File: src/rtl/pipeline_pkg.sv
`default_nettype none
// ============================================================================
//  Module      : pipeline_pkg
//  Description : Shared types and constants for the pipeline hazard logic:
//                controller state encoding, forwarding select codes, the
//                load result-select code and the forwarding match helper.
//  Revision    : 1.0  initial release
// ============================================================================
package pipeline_pkg;

    typedef enum logic [1:0] {
        INIT     = 2'd0,
        RUN      = 2'd1,
        MEM_WAIT = 2'd2
    } hazard_state_t;

    localparam logic [1:0] FWD_RF          = 2'b00;
    localparam logic [1:0] FWD_WB          = 2'b01;
    localparam logic [1:0] FWD_MEM         = 2'b10;
    localparam logic [1:0] RESULT_SRC_LOAD = 2'b01;

    // Forward select for one EX operand. MEM is younger than WB, so it wins;
    // x0 is hard-wired zero and is never forwarded.
    function automatic logic [1:0] fwd_sel(
        input logic [4:0] rs,
        input logic       we_m,
        input logic [4:0] rd_m,
        input logic       we_w,
        input logic [4:0] rd_w
    );
        if (we_m && (rd_m != 5'd0) && (rd_m == rs)) begin
            return FWD_MEM;
        end
        if (we_w && (rd_w != 5'd0) && (rd_w == rs)) begin
            return FWD_WB;
        end
        return FWD_RF;
    endfunction

endpackage
`default_nettype wire

File: src/rtl/hazard_ctrl_if.sv
`default_nettype none
// ============================================================================
//  Module      : hazard_ctrl_if
//  Description : Bundle between the pipeline datapath (master) and the hazard
//                controller (slave).
//                Pipeline -> controller : register IDs of D/E/M/W stages,
//                  ResultSrcE, PCSrcE, RegWriteM/W, MemReqM, dmem_ready.
//                Controller -> pipeline : StallF..StallW, FlushD/FlushE,
//                  ForwardAE/BE, mem_timeout, stall_cycles.
//  Revision    : 1.0  initial release
// ============================================================================
interface hazard_ctrl_if #(
    parameter int CNT_WIDTH = 32
);
    logic [4:0]           Rs1D, Rs2D;
    logic [4:0]           Rs1E, Rs2E, RdE;
    logic [1:0]           ResultSrcE;
    logic                 PCSrcE;
    logic [4:0]           RdM, RdW;
    logic                 RegWriteM, RegWriteW;
    logic                 MemReqM;
    logic                 dmem_ready;
    logic                 StallF, StallD, StallE, StallM, StallW;
    logic                 FlushD, FlushE;
    logic [1:0]           ForwardAE, ForwardBE;
    logic                 mem_timeout;
    logic [CNT_WIDTH-1:0] stall_cycles;

    modport master (
        output Rs1D, Rs2D, Rs1E, Rs2E, RdE, ResultSrcE, PCSrcE,
        output RdM, RdW, RegWriteM, RegWriteW, MemReqM, dmem_ready,
        input  StallF, StallD, StallE, StallM, StallW, FlushD, FlushE,
        input  ForwardAE, ForwardBE, mem_timeout, stall_cycles
    );

    modport slave (
        input  Rs1D, Rs2D, Rs1E, Rs2E, RdE, ResultSrcE, PCSrcE,
        input  RdM, RdW, RegWriteM, RegWriteW, MemReqM, dmem_ready,
        output StallF, StallD, StallE, StallM, StallW, FlushD, FlushE,
        output ForwardAE, ForwardBE, mem_timeout, stall_cycles
    );
endinterface
`default_nettype wire

File: src/rtl/forward_unit.sv
`default_nettype none
// ============================================================================
//  Module      : forward_unit
//  Description : Combinational EX-stage operand forwarding selects.
//                i_rs1e/i_rs2e : EX source registers
//                i_rdm/i_regwrite_m, i_rdw/i_regwrite_w : MEM/WB writers
//                o_fwd_a/o_fwd_b : 00 regfile, 10 from MEM, 01 from WB
//  Revision    : 1.0  initial release
// ============================================================================
module forward_unit
    import pipeline_pkg::*;
(
    input  wire logic [4:0] i_rs1e,
    input  wire logic [4:0] i_rs2e,
    input  wire logic [4:0] i_rdm,
    input  wire logic       i_regwrite_m,
    input  wire logic [4:0] i_rdw,
    input  wire logic       i_regwrite_w,
    output logic      [1:0] o_fwd_a,
    output logic      [1:0] o_fwd_b
);
    assign o_fwd_a = fwd_sel(i_rs1e, i_regwrite_m, i_rdm, i_regwrite_w, i_rdw);
    assign o_fwd_b = fwd_sel(i_rs2e, i_regwrite_m, i_rdm, i_regwrite_w, i_rdw);
endmodule
`default_nettype wire

File: src/rtl/hazard_ctrl.sv
`default_nettype none
// ============================================================================
//  Module      : hazard_ctrl
//  Description : Pipeline hazard and sequencing controller. Generates stalls,
//                flushes and forwarding selects; sequences the post-reset
//                flush (INIT) and data-memory wait states (MEM_WAIT).
//                clk, reset : clock, synchronous active-high reset
//                bus        : hazard_ctrl_if slave (all pipeline signals)
//  Revision    : 1.0  initial release
// ============================================================================
module hazard_ctrl
    import pipeline_pkg::*;
#(
    parameter int INIT_FLUSH_CYCLES = 2,
    parameter int MEM_TIMEOUT       = 64,
    parameter int CNT_WIDTH         = 32
) (
    input  wire logic   clk,
    input  wire logic   reset,
    hazard_ctrl_if.slave bus
);
    localparam int INIT_W = (INIT_FLUSH_CYCLES > 1) ? $clog2(INIT_FLUSH_CYCLES) : 1;
    localparam int TMO_W  = $clog2(MEM_TIMEOUT + 1);
    localparam logic [INIT_W-1:0] c_init_last = INIT_W'(INIT_FLUSH_CYCLES - 1);
    localparam logic [TMO_W-1:0]  c_tmo_max   = TMO_W'(MEM_TIMEOUT);

    hazard_state_t        r_state, w_next;
    logic [INIT_W-1:0]    r_init_cnt;
    logic [TMO_W-1:0]     r_tmo_cnt;
    logic [TMO_W-1:0]     w_tmo_next;
    logic                 r_mem_timeout;
    logic [CNT_WIDTH-1:0] r_stall_cnt;

    logic w_load_use;
    logic w_rule_flush_d, w_rule_flush_e, w_rule_stall_fd;
    logic w_stall_fd, w_stall_emw, w_flush_d, w_flush_e;
    logic w_tmo_load, w_tmo_inc;
    logic [1:0] w_fwd_a, w_fwd_b;

    assign w_load_use = (bus.ResultSrcE == RESULT_SRC_LOAD) && (bus.RdE != 5'd0) &&
                        ((bus.RdE == bus.Rs1D) || (bus.RdE == bus.Rs2D));

    // Branch/load-use rules shared by RUN and the MEM_WAIT release cycle.
    // A taken branch squashes the dependent instruction, so no stall is needed.
    assign w_rule_flush_d  = bus.PCSrcE;
    assign w_rule_flush_e  = bus.PCSrcE | w_load_use;
    assign w_rule_stall_fd = !bus.PCSrcE && w_load_use;

    always_ff @(posedge clk) begin
        if (reset) begin
            r_state <= INIT;
        end else begin
            r_state <= w_next;
        end
    end

    always_comb begin
        w_next      = r_state;
        w_stall_fd  = 1'b0;
        w_stall_emw = 1'b0;
        w_flush_d   = 1'b0;
        w_flush_e   = 1'b0;
        w_tmo_load  = 1'b0;
        w_tmo_inc   = 1'b0;
        case (r_state)
            INIT: begin
                w_flush_d = 1'b1;
                w_flush_e = 1'b1;
                if (r_init_cnt == c_init_last) begin
                    w_next = RUN;
                end
            end
            RUN: begin
                if (bus.MemReqM && !bus.dmem_ready) begin
                    w_stall_fd  = 1'b1;
                    w_stall_emw = 1'b1;
                    w_tmo_load  = 1'b1;
                    w_next      = MEM_WAIT;
                end else begin
                    w_stall_fd = w_rule_stall_fd;
                    w_flush_d  = w_rule_flush_d;
                    w_flush_e  = w_rule_flush_e;
                end
            end
            MEM_WAIT: begin
                // Release on completion or on timeout; either way the
                // pipeline advances this cycle, so the normal rules apply.
                if (bus.dmem_ready || (r_tmo_cnt == c_tmo_max)) begin
                    w_stall_fd = w_rule_stall_fd;
                    w_flush_d  = w_rule_flush_d;
                    w_flush_e  = w_rule_flush_e;
                    w_next     = RUN;
                end else begin
                    w_stall_fd  = 1'b1;
                    w_stall_emw = 1'b1;
                    w_tmo_inc   = 1'b1;
                end
            end
            default: begin
                w_next = INIT;
            end
        endcase
    end

    assign w_tmo_next = w_tmo_load ? TMO_W'(1) : (r_tmo_cnt + TMO_W'(1));

    always_ff @(posedge clk) begin
        if (reset) begin
            r_init_cnt    <= '0;
            r_tmo_cnt     <= '0;
            r_mem_timeout <= 1'b0;
            r_stall_cnt   <= '0;
        end else begin
            if ((r_state == INIT) && (r_init_cnt != c_init_last)) begin
                r_init_cnt <= r_init_cnt + INIT_W'(1);
            end
            if (w_tmo_load || w_tmo_inc) begin
                r_tmo_cnt <= w_tmo_next;
                // Flag goes up as the counter reaches the limit, so it is
                // already visible in the cycle the stalls release.
                if (w_tmo_next == c_tmo_max) begin
                    r_mem_timeout <= 1'b1;
                end
            end
            if (w_stall_fd && (r_stall_cnt != '1)) begin
                r_stall_cnt <= r_stall_cnt + CNT_WIDTH'(1);
            end
        end
    end

    forward_unit u_forward_unit (
        .i_rs1e       (bus.Rs1E),
        .i_rs2e       (bus.Rs2E),
        .i_rdm        (bus.RdM),
        .i_regwrite_m (bus.RegWriteM),
        .i_rdw        (bus.RdW),
        .i_regwrite_w (bus.RegWriteW),
        .o_fwd_a      (w_fwd_a),
        .o_fwd_b      (w_fwd_b)
    );

    assign bus.StallF       = w_stall_fd;
    assign bus.StallD       = w_stall_fd;
    assign bus.StallE       = w_stall_emw;
    assign bus.StallM       = w_stall_emw;
    assign bus.StallW       = w_stall_emw;
    assign bus.FlushD       = w_flush_d;
    assign bus.FlushE       = w_flush_e;
    assign bus.ForwardAE    = (r_state == INIT) ? FWD_RF : w_fwd_a;
    assign bus.ForwardBE    = (r_state == INIT) ? FWD_RF : w_fwd_b;
    assign bus.mem_timeout  = r_mem_timeout;
    assign bus.stall_cycles = r_stall_cnt;

endmodule
`default_nettype wire

File: src/flat_wrapper.sv
// flat-port wrapper written by rule: the top's interface ports become plain ports
module hazard_ctrl_flat import pipeline_pkg::*;
#(
    parameter int INIT_FLUSH_CYCLES = 2,
    parameter int MEM_TIMEOUT       = 64,
    parameter int CNT_WIDTH         = 32
)
  (clk, reset, bus_Rs1D, bus_Rs2D, bus_Rs1E, bus_Rs2E, bus_RdE, bus_ResultSrcE, bus_PCSrcE, bus_RdM, bus_RdW, bus_RegWriteM, bus_RegWriteW, bus_MemReqM, bus_dmem_ready, bus_StallF, bus_StallD, bus_StallE, bus_StallM, bus_StallW, bus_FlushD, bus_FlushE, bus_ForwardAE, bus_ForwardBE, bus_mem_timeout, bus_stall_cycles);
  hazard_ctrl_if #(.CNT_WIDTH(CNT_WIDTH)) bus_i ();
  input  wire logic clk;
  input  wire logic reset;
  input wire logic [$bits(bus_i.Rs1D)-1:0] bus_Rs1D;
  input wire logic [$bits(bus_i.Rs2D)-1:0] bus_Rs2D;
  input wire logic [$bits(bus_i.Rs1E)-1:0] bus_Rs1E;
  input wire logic [$bits(bus_i.Rs2E)-1:0] bus_Rs2E;
  input wire logic [$bits(bus_i.RdE)-1:0] bus_RdE;
  input wire logic [$bits(bus_i.ResultSrcE)-1:0] bus_ResultSrcE;
  input wire logic [$bits(bus_i.PCSrcE)-1:0] bus_PCSrcE;
  input wire logic [$bits(bus_i.RdM)-1:0] bus_RdM;
  input wire logic [$bits(bus_i.RdW)-1:0] bus_RdW;
  input wire logic [$bits(bus_i.RegWriteM)-1:0] bus_RegWriteM;
  input wire logic [$bits(bus_i.RegWriteW)-1:0] bus_RegWriteW;
  input wire logic [$bits(bus_i.MemReqM)-1:0] bus_MemReqM;
  input wire logic [$bits(bus_i.dmem_ready)-1:0] bus_dmem_ready;
  output wire logic [$bits(bus_i.StallF)-1:0] bus_StallF;
  output wire logic [$bits(bus_i.StallD)-1:0] bus_StallD;
  output wire logic [$bits(bus_i.StallE)-1:0] bus_StallE;
  output wire logic [$bits(bus_i.StallM)-1:0] bus_StallM;
  output wire logic [$bits(bus_i.StallW)-1:0] bus_StallW;
  output wire logic [$bits(bus_i.FlushD)-1:0] bus_FlushD;
  output wire logic [$bits(bus_i.FlushE)-1:0] bus_FlushE;
  output wire logic [$bits(bus_i.ForwardAE)-1:0] bus_ForwardAE;
  output wire logic [$bits(bus_i.ForwardBE)-1:0] bus_ForwardBE;
  output wire logic [$bits(bus_i.mem_timeout)-1:0] bus_mem_timeout;
  output wire logic [$bits(bus_i.stall_cycles)-1:0] bus_stall_cycles;
  assign bus_i.Rs1D = bus_Rs1D;
  assign bus_i.Rs2D = bus_Rs2D;
  assign bus_i.Rs1E = bus_Rs1E;
  assign bus_i.Rs2E = bus_Rs2E;
  assign bus_i.RdE = bus_RdE;
  assign bus_i.ResultSrcE = bus_ResultSrcE;
  assign bus_i.PCSrcE = bus_PCSrcE;
  assign bus_i.RdM = bus_RdM;
  assign bus_i.RdW = bus_RdW;
  assign bus_i.RegWriteM = bus_RegWriteM;
  assign bus_i.RegWriteW = bus_RegWriteW;
  assign bus_i.MemReqM = bus_MemReqM;
  assign bus_i.dmem_ready = bus_dmem_ready;
  assign bus_StallF = bus_i.StallF;
  assign bus_StallD = bus_i.StallD;
  assign bus_StallE = bus_i.StallE;
  assign bus_StallM = bus_i.StallM;
  assign bus_StallW = bus_i.StallW;
  assign bus_FlushD = bus_i.FlushD;
  assign bus_FlushE = bus_i.FlushE;
  assign bus_ForwardAE = bus_i.ForwardAE;
  assign bus_ForwardBE = bus_i.ForwardBE;
  assign bus_mem_timeout = bus_i.mem_timeout;
  assign bus_stall_cycles = bus_i.stall_cycles;
  hazard_ctrl #(.INIT_FLUSH_CYCLES(INIT_FLUSH_CYCLES), .MEM_TIMEOUT(MEM_TIMEOUT), .CNT_WIDTH(CNT_WIDTH)) u_core (.clk(clk), .reset(reset), .bus(bus_i));
endmodule
File: config.mk
export PLATFORM = ihp-sg13g2
export DESIGN_NAME = hazard_ctrl_flat
export DESIGN_NICKNAME = d
export VERILOG_FILES = /design/src/rtl/pipeline_pkg.sv /design/src/rtl/hazard_ctrl_if.sv /design/src/rtl/forward_unit.sv /design/src/rtl/hazard_ctrl.sv /design/src/flat_wrapper.sv
export SDC_FILE = /design/constraint.sdc
export NUM_CORES = 1
export LEC_CHECK = 0
export BUFFER_PORTS_ARGS = -buffer_cell sg13g2_buf_2
export CAP_MARGIN = 40
export CORE_MARGIN = 30
export CORE_UTILIZATION = 45
export CTS_CLUSTER_SIZE = 4
export DETAILED_ROUTE_END_ITERATION = 7
export GPL_TIMING_DRIVEN = 0
export PLACE_DENSITY = 0.76
export SYNTH_ARGS = -nofsm -noshare
export SYNTH_HDL_FRONTEND = slang
export SYNTH_SLANG_ARGS = --single-unit
export TNS_END_PERCENT = 20
File: constraint.sdc
create_clock -name clk -period 4.2 [get_ports clk]
set_input_delay 0.42 -clock clk [delete_from_list [all_inputs] [get_ports clk]]
set_output_delay 0.42 -clock clk [all_outputs]
set_load 0.02 [all_outputs]
==> impl_metrics.json, run 1 <==
{
  "outcome": "finished clean",
  "whs_path_depth": 2,
  "multi_input_area_um2": 2760,
  "r2r_slack_ns": 2.13,
  "ys_warn_count": 1,
  "ant_nets": 0,
  "ir_worst_vdd_mv": 1.39,
  "path_clk_slew_ns": 0.04,
  "required_ns": 3.78,
  "core_area_um2": 11300,
  "fillers": 665,
  "crit_path_cell_trace": "buf_2 > xor2_1 > nor3_1 > a22oi_1 > nor4_1 > or2_1 > buf_2 > buf_1 > buf_2",
  "via_count": 2681,
  "grt.overflow.total": 0,
  "cp_num_buf_inv": 4,
  "fin_nets": 530,
  "routed_wl_mm": 11.7,
  "synth_flop_cell": "dfrbpq_1",
  "avgRoutedWirePerCell_um": 23.9,
  "min_to": "u_core.bus.mem_timeout$_SDFFE_PP0P_",
  "cp-end-kind": "output pin",
  "io_buffers": 86,
  "worstSetupPathType": "input port to output pin",
  "clk_latency_ns": 0.24,
  "regToRegEndpoint": "u_core.bus.stall_cycles[7]$_SDFFE_PP0P_",
  "yosysTopAreaCell": "dfrbpq_1",
  "hold_buffers": 0,
  "die_area_um2": 27900,
  "fmax_mhz": 452,
  "nWellTaps": 0,
  "min_period_ns": 2.21,
  "p_leak_nw": 321,
  "start_util_pct": 45.6,
  "utilization_pct": 57.3,
  "crit_arrival_ns": 1.79,
  "grt_pass1_wl_mm": 17.2,
  "antenna_found_initial": 0,
  "synthDistinctLibCells": 34,
  "drt-initial-drc-count": 118,
  "hold_class": "flop to flop",
  "ys_ff_latch": 43,
  "timing.max_cap.violations": 0,
  "power_density_nw_per_um2": 126,
  "die_w_um": 167,
  "setup_violations": 0,
  "synth_area_leaders": "dfrbpq_1 41%, xor2_1 7.3%, nor2_1 6.1%",
  "rows": 28,
  "die_h_um": 167,
  "hp-start": "u_core.bus.mem_timeout$_SDFFE_PP0P_",
  "drc_errors": 0,
  "tightest_slew_ns": 0.455,
  "grt_pass1_vias": 2685,
  "synthTopCellsByCount": "43 x dfrbpq_1, 43 x nor2_1, 26 x xor2_1",
  "hold_viol": 0,
  "via_per_inst": 5.48,
  "setup_tns_ns": 0,
  "worstSetupStartpointType": "input port",
  "drv_fanout": 0,
  "synth-seq-area-share_pct": 41.0,
  "cts_max_level": 3,
  "regToRegStartpoint": "u_core.bus.stall_cycles[1]$_SDFFE_PP0P_",
  "cts_root_buffer": "buf_4",
  "finalCritPeriodShare_pct": 52.7,
  "cts_sinks": 43,
  "grt_setup_unrepaired": "false",
  "antenna_cells": 0,
  "fin_skew_ns": 0.00444,
  "synthesis.area_um2": 5140,
  "synthCells": 336,
  "crit_cells": 9,
  "grt_max_degree": 9,
  "cp_slowest_cell": "nor4_1",
  "cts_setup_buffers": 0,
  "dp_hpwl_mm": 9.80,
  "slew_viol_final": 0,
  "avgSynthCellArea_um2": 15.3,
  "critical-path-top-delay-family": "simple AND/OR/NAND/NOR gates",
  "area_growth_pct": 25.7,
  "drive_gt1_share_pct": 22.3,
  "gr-usage-all-layers_pct": 5.49,
  "clockBufferDepth": 2,
  "slew_headroom_pct": 81.9,
  "cts_resized": 0,
  "synth_top_area_share_pct": 41.0,
  "finalWeightedCongestion": 0.592,
  "dr.pass1.iters": 4,
  "io_pins": 88,
  "cts_tree": "built",
  "ff_latch_area_um2": 2110,
  "cp_slowest_stage_delay_ns": 0.42,
  "crit_top_cell": "buf_2",
  "ff2ff_path_depth": 10,
  "cts_inserted_buffers": 9,
  "worstPathMaxFanout": 4
}
kinds of logic after synthesis:
group                  after synthesis  share of synthesized area (%)
buffers and inverters               37                           5.15
multiplexers                        14                           4.94
other                                1                          0.141
AND/OR/NAND/NOR                    156                           29.1
XOR/XNOR                            39                           11.0
flip-flops                          43                           41.0
AO/OA/AOI/OAI                       46                           8.71
worst reg2reg max path, stage delays in order (launching register included):
cell,delay [ns]
dfrbpq_1,0.25
and4_2,0.24
nand4_1,0.35
nor2_2,0.23
nand4_1,0.23
o21ai_1,0.09
buf_4,0.14
buf_8,0.08
buf_1,0.16
or3_2,0.14
a21oi_2,0.05
power breakdown:
| part | internal [mW] | switching [mW] |
|---|---|---|
| clock | 0.0822 | 0.0933 |
| sequential | 0.557 | 0.00208 |
| combinational | 0.0361 | 0.0450 |
| total | 0.675 | 0.140 |
sequential cells by signal, indices dropped and copies added, names as in the netlist:
signal and count:
u_core.bus.stall_cycles 32, u_core.r_init_cnt 1, u_core.r_state 2, u_core.r_tmo_cnt 7
u_core.bus.mem_timeout 1
how the worst max path moves through the flow:
| stage | startpoint | end | slack [ns] |
|---|---|---|---|
| after floorplan | bus_RdE[4] | bus_StallF | 2.33 |
| after global placement | bus_RdE[4] | bus_StallF | 1.93 |
| after detailed placement | bus_RdE[3] | u_core.bus.stall_cycles[23]$_SDFFE_PP0P_ | 1.90 |
| after CTS | bus_RdE[3] | bus_StallF | 2.00 |
| after global routing | bus_RdE[3] | bus_StallF | 1.89 |
| final | bus_RdE[3] | bus_StallF | 1.99 |
stage by stage:
step,hold WS (ns),total power [mW],instances,cell area (µm²),setup WS (ns)
after floorplan,0.283,0.612,378,5450,2.33
after detailed placement,0.287,0.647,475,6310,1.90
after global routing,0.325,0.842,489,6460,1.89
after global placement,0.290,0.642,464,6230,1.93
after CTS,0.299,0.821,489,6460,2.00
final,0.295,0.816,489,6460,1.99
routing by layer:
layer / global-route usage, % / wire, µm / share of wire, %
Metal2: 13.4 / 6010 / 51
Metal3: 9.02 / 5540 / 47
Metal4: 0.0318 / 157 / 1.3
Metal5: 0 / 0 / 0
cells in the final DEF, fill, tap and decap left out, drive strengths merged:
| master | netlist | routed |
|---|---|---|
| xnor2 | 13 | 13 |
| nand4 | 16 | 16 |
| or4 | 4 | 4 |
| nand2b | 3 | 3 |
| and4 | 7 | 7 |
| o21ai | 21 | 21 |
| and3 | 2 | 2 |
| inv | 21 | 26 |
| dfrbpq | 43 | 43 |
| or2 | 4 | 4 |
| nand3b | 2 | 2 |
| nor2b | 14 | 14 |
| nor3 | 16 | 16 |
| tiehi | 1 | 43 |
| nand3 | 9 | 9 |
| a22oi | 2 | 2 |
| nor2 | 45 | 45 |
| xor2 | 26 | 26 |
| a21oi | 20 | 20 |
| and2 | 2 | 2 |
| nand2 | 13 | 13 |
| or3 | 8 | 8 |
| a221oi | 3 | 3 |
| mux2 | 14 | 14 |
| buf | 16 | 122 |
| nor4 | 11 | 11 |
area by class of cell:
cell class | instances | area share [%]
Clock inverter | 5 | 0.421
Timing Repair Buffer | 97 | 13.3
Clock buffer | 9 | 2.02
Inverter | 21 | 1.77
Multi-Input combinational cell | 255 | 42.7
Sequential cell | 43 | 32.6
Tie cell | 43 | 4.83
Buffer | 16 | 2.33
No activity file was read; power rests on OpenSTA's default activity.
==> run 2: changes to the inputs <==
--- a/config.mk
+++ b/config.mk
@@ -12,7 +12,7 @@
 export CTS_CLUSTER_SIZE = 4
 export DETAILED_ROUTE_END_ITERATION = 7
 export GPL_TIMING_DRIVEN = 0
-export PLACE_DENSITY = 0.76
+export PLACE_DENSITY = 0.79
 export SYNTH_ARGS = -nofsm -noshare
 export SYNTH_HDL_FRONTEND = slang
 export SYNTH_SLANG_ARGS = --single-unit
==> constraint.sdc (replaced) <==
create_clock -name clk -period 1.85 [get_ports clk]
set_input_delay 0.185 -clock clk [delete_from_list [all_inputs] [get_ports clk]]
set_output_delay 0.185 -clock clk [all_outputs]
set_load 0.02 [all_outputs]
==> impl_metrics.json, run 2 (synthesized netlist as in run 1, its figures left out) <==
{
  "outcome": "finished clean",
  "worstSetupPathType": "flop to output pin",
  "fin_nets": 538,
  "antenna_cells": 0,
  "path_clk_slew_ns": 0.05,
  "die_area_um2": 27900,
  "p_comb_share_pct": 10.0,
  "tightest_slew_ns": 0.265,
  "power_density_nw_per_um2": 284,
  "ir_worst_vdd_mv": 5.47,
  "via_per_inst": 5.63,
  "area_growth_pct": 27.3,
  "required_ns": 1.66,
  "slew_headroom_pct": 89.4,
  "regToRegEndpoint": "u_core.bus.stall_cycles[23]$_SDFFE_PP0P_",
  "hold_viol": 0,
  "fmax_mhz": 575,
  "avgRoutedWirePerCell_um": 24.8,
  "finalCritPeriodShare_pct": 94.0,
  "grt_pass1_vias": 2707,
  "dr.pass1.iters": 4,
  "hold_buffers": 0,
  "r2r_slack_ns": 0.13,
  "worstPathMaxFanout": 7,
  "cts_inserted_buffers": 9,
  "grt_max_degree": 9,
  "ff2ff_path_depth": 9,
  "fin_skew_ns": 0.00487,
  "layout_commonest_cell": "buf_2",
  "dp_hpwl_mm": 10.2,
  "nWellTaps": 0,
  "rows": 28,
  "core_area_um2": 11300,
  "cts_root_buffer": "buf_4",
  "p_int_mw": 1.53,
  "cts_max_level": 3,
  "clockBufferDepth": 2,
  "crit_arrival_ns": 1.55,
  "p_sw_mw": 0.328,
  "cts_sinks": 43,
  "swShare_pct": 17.6,
  "gr-usage-all-layers_pct": 5.76,
  "fin_total_pwr_mw": 1.86,
  "finalWeightedCongestion": 0.607,
  "drv_fanout": 0,
  "io_pins": 88,
  "instances_no_fill": 497,
  "ant_nets": 0,
  "timing.max_cap.violations": 0,
  "p_leak_nw": 320,
  "die_w_um": 167,
  "clk_latency_ns": 0.23,
  "cp-end-kind": "output pin",
  "hold_class": "input port to flop",
  "die_h_um": 167,
  "final_cell_mix": "90 x buf_2, 43 x dfrbpq_1, 43 x tiehi",
  "routed_wl_mm": 12.3,
  "drive_gt1_share_pct": 22.9,
  "setup_violations": 0,
  "setup_tns_ns": 0,
  "endpoint": "bus_StallF",
  "min_period_ns": 1.74,
  "slew_viol_final": 0,
  "cts_tree": "built",
  "regToRegStartpoint": "u_core.r_tmo_cnt[0]$_SDFFE_PP0P_",
  "drc_errors": 0,
  "start_util_pct": 45.6,
  "place_inst": 475,
  "largest_register_ffs": 32,
  "via_count": 2797,
  "worstSetupStartpointType": "flop",
  "clock_power_share_pct": 21.8,
  "crit_path_start": "u_core.r_tmo_cnt[0]$_SDFFE_PP0P_",
  "antenna_found_initial": 0,
  "io_buffers": 86,
  "drt-initial-drc-count": 137,
  "holdWs_ns": 0.139,
  "grt_pass1_wl_mm": 18.2,
  "grt.overflow.total": 0,
  "power.share.sequential_pct": 68.2
}
[run 2: changes by cell type in the layout (fill, tap and decap cells not counted), sizes merged]
cell,delta
buf,+8
[run 2: area by class of cell]
| cell class | count | area (µm²) |
|---|---|---|
| tie | 43 | 312 |
| sequential | 43 | 2110 |
| clock buffer | 9 | 131 |
| multi-input combinational | 255 | 2780 |
| timing repair buffer | 105 | 922 |
| fill | 647 | 4730 |
| buffer | 16 | 151 |
| inverter | 21 | 114 |
| clock inverter | 5 | 27.2 |
[run 2: metal layers]
metal,GRT usage [%],up-vias,wire [µm]
Metal1,-,1485,-
Metal2,13.9,1228,6140
Metal3,9.49,84,5710
Metal4,0.143,0,500
Metal5,0,-,0
[run 2: worst min path at each step]
stage / slack (ns) / cells past startpoint / end / from
finish: 0.14 / 2 / u_core.r_state[1]$_SDFFE_PP0P_ / bus_dmem_ready
global route: 0.11 / 2 / u_core.r_state[1]$_SDFFE_PP0P_ / bus_dmem_ready
CTS: 0.11 / 2 / u_core.r_state[1]$_SDFFE_PP0P_ / bus_dmem_ready
detailed placement: 0.30 / 2 / u_core.bus.mem_timeout$_SDFFE_PP0P_ / u_core.bus.mem_timeout$_SDFFE_PP0P_
global placement: 0.28 / 2 / u_core.bus.mem_timeout$_SDFFE_PP0P_ / u_core.bus.mem_timeout$_SDFFE_PP0P_
floorplan: 0.24 / 1 / u_core.r_state[1]$_SDFFE_PP0P_ / bus_dmem_ready
[run 2: per-stage QoR]
stage | cell area, µm² | utilization [%] | worst slack, ns
floorplan | 5450 | - | 0.199
global placement | 6230 | 55.2 | -0.0245
detailed placement | 6310 | 55.9 | -0.214
CTS | 6510 | 57.7 | 0.0208
global route | 6540 | 58.0 | -0.00115
finish | 6540 | 58.0 | 0.111
[run 2: repair_timing]
item | CTS | global route
setup buffers | 4 | 4
resized for setup | 2 | 2
endpoints found under the hold margin | 0 | 0
setup endpoints to repair | 15 | 12
pin swaps | 3 | 2
[run 2: worst max-delay path: stages (launching register included)]
cell      delay [ns]
dfrbpq_1        0.23
nor3_1          0.13
nand4_1         0.25
a21oi_1         0.17
nor2_2          0.11
or2_1           0.16
buf_2           0.11
buf_1           0.07
buf_2           0.09
[run 2: power by group through the flow]
stage / clock, mW / combinational, mW / sequential [mW]
floorplan: 0 / 0.104 / 1.29
global placement: 0 / 0.173 / 1.29
detailed placement: 0 / 0.183 / 1.29
CTS: 0.422 / 0.184 / 1.27
global route: 0.457 / 0.202 / 1.27
finish: 0.406 / 0.186 / 1.27
==> run 3: changes to the inputs <==
--- a/config.mk
+++ b/config.mk
@@ -6,7 +6,8 @@
 export NUM_CORES = 1
 export LEC_CHECK = 0
 export BUFFER_PORTS_ARGS = -buffer_cell sg13g2_buf_2
-export CAP_MARGIN = 40
+export CAP_MARGIN = 0
+export CORE_ASPECT_RATIO = 0.6
 export CORE_MARGIN = 30
 export CORE_UTILIZATION = 45
 export CTS_CLUSTER_SIZE = 4
==> impl_metrics.json, run 3 (synthesized netlist as in run 1, its figures left out) <==
{
  "outcome": "finished clean",
  "fin_total_pwr_mw": 1.87,
  "die_area_um2": 28300,
  "hold_buffers": 0,
  "setup_violations": 0,
  "p_leak_nw": 299,
  "drc_errors": 0,
  "grt_pass1_wl_mm": 19.4,
  "instances_no_fill": 503,
  "regToRegStartpoint": "u_core.bus.stall_cycles[1]$_SDFFE_PP0P_",
  "setup_tns_ns": 0,
  "r2r_slack_ns": 0.11,
  "worstSetupStartpointType": "flop",
  "area_growth_pct": 28.4,
  "endpoint": "bus_StallD",
  "fin_skew_ns": 0.00742,
  "fillers": 599,
  "fin_nets": 544,
  "die_w_um": 198,
  "p_sw_mw": 0.332,
  "clockBufferDepth": 2,
  "dr.pass1.iters": 4,
  "slew_headroom_pct": 90.8,
  "cts_root_buffer": "buf_4",
  "io_buffers": 86,
  "clock_power_share_pct": 21.8,
  "dpl_cell_area_um2": 6310,
  "design_area_um2": 6600,
  "worstPathMaxFanout": 8,
  "routed_wl_mm": 13.1,
  "whs_path_depth": 2,
  "antenna_cells": 0,
  "power_density_nw_per_um2": 283,
  "final_cell_mix": "93 x buf_2, 43 x dfrbpq_1, 43 x tiehi",
  "p_comb_share_pct": 10.3,
  "ff2ff_path_depth": 11,
  "path_clk_slew_ns": 0.05,
  "crit_arrival_ns": 1.57,
  "swShare_pct": 17.8,
  "cts_max_level": 3,
  "tightest_slew_ns": 0.231,
  "timing.max_cap.violations": 0,
  "multi_input_area_um2": 2780,
  "dp_hpwl_mm": 10.6,
  "nWellTaps": 0,
  "drt-initial-drc-count": 231,
  "hold_class": "input port to flop",
  "rows": 21,
  "fmax_mhz": 570,
  "finalCritPeriodShare_pct": 94.8,
  "regToRegEndpoint": "u_core.bus.stall_cycles[7]$_SDFFE_PP0P_",
  "hold_viol": 0,
  "dp_slack_ns": -0.280,
  "ant_nets": 0,
  "grt.overflow.total": 0,
  "ff_latch_area_um2": 2110,
  "die_h_um": 143,
  "power.share.sequential_pct": 68.0,
  "cts_tree": "built",
  "cp-end-kind": "output pin",
  "clk_latency_ns": 0.23,
  "largest_register_ffs": 32,
  "setup_ws_ns": 0.0960,
  "required_ns": 1.66,
  "cts_inserted_buffers": 9,
  "finalWeightedCongestion": 0.530,
  "gr-usage-all-layers_pct": 6.13,
  "crit_path_start": "u_core.r_tmo_cnt[0]$_SDFFE_PP0P_",
  "holdWs_ns": 0.144,
  "io_pins": 88,
  "ir_worst_vdd_mv": 7.38,
  "grt_max_degree": 9,
  "p_int_mw": 1.53,
  "worstSetupPathType": "flop to output pin",
  "avgRoutedWirePerCell_um": 26.1,
  "drive_gt1_share_pct": 23.5,
  "via_count": 2789,
  "place_inst": 475,
  "slew_viol_final": 0,
  "layout_commonest_cell": "buf_2",
  "drv_fanout": 0,
  "core_area_um2": 10900,
  "min_period_ns": 1.75,
  "via_per_inst": 5.54,
  "start_util_pct": 47.0,
  "cts_sinks": 43,
  "grt_pass1_vias": 2853,
  "antenna_found_initial": 0,
  "utilization_pct": 60.4
}
-- run 3: worst max-delay path, cell delays in order (launching register included) --
cell and delay [ns]:
dfrbpq_1 0.23, nor3_1 0.14, nand4_1 0.14, buf_2 0.13, a21oi_1 0.11, nor2_2 0.06, or2_1 0.15, buf_2 0.12
buf_2 0.14, buf_2 0.12
-- run 3: layer usage --
metal	vias to the layer above	track usage (%)	wire length (µm)
Metal1	1487	-	-
Metal2	1232	15.8	7430
Metal5	-	0	0
Metal4	0	0.128	431
Metal3	70	9.38	5280
-- run 3: how the worst min path moves through the flow --
stage / start / to / slack (ns)
after global placement: u_core.bus.mem_timeout$_SDFFE_PP0P_ / u_core.bus.mem_timeout$_SDFFE_PP0P_ / 0.28
after floorplan: bus_dmem_ready / u_core.r_state[1]$_SDFFE_PP0P_ / 0.24
after global routing: bus_dmem_ready / u_core.r_state[1]$_SDFFE_PP0P_ / 0.12
after detailed placement: u_core.bus.mem_timeout$_SDFFE_PP0P_ / u_core.bus.mem_timeout$_SDFFE_PP0P_ / 0.29
final: bus_dmem_ready / u_core.r_state[1]$_SDFFE_PP0P_ / 0.14
after CTS: bus_dmem_ready / u_core.r_state[1]$_SDFFE_PP0P_ / 0.12
-- run 3: cell type report --
| type | instances | share of cell area, % |
|---|---|---|
| clock buffer | 9 | 1.98 |
| multi-input combinational | 255 | 42.1 |
| tie | 43 | 4.73 |
| clock inverter | 5 | 0.412 |
| inverter | 21 | 1.73 |
| timing repair buffer | 111 | 14.8 |
| buffer | 16 | 2.28 |
| sequential | 43 | 31.9 |
-- run 3: what timing repair did --
action	CTS	global route
setup endpoints to repair	24	14
gates resized for setup	4	3
setup buffers	4	10
pin swaps	5	6
-- run 3: power by group through the flow --
stage	Combinational, mW	Clock [mW]	Sequential [mW]
floorplan	0.104	0	1.29
global placement	0.174	0	1.29
detailed placement	0.186	0	1.29
CTS	0.188	0.419	1.27
global route	0.211	0.448	1.27
finish	0.192	0.407	1.27
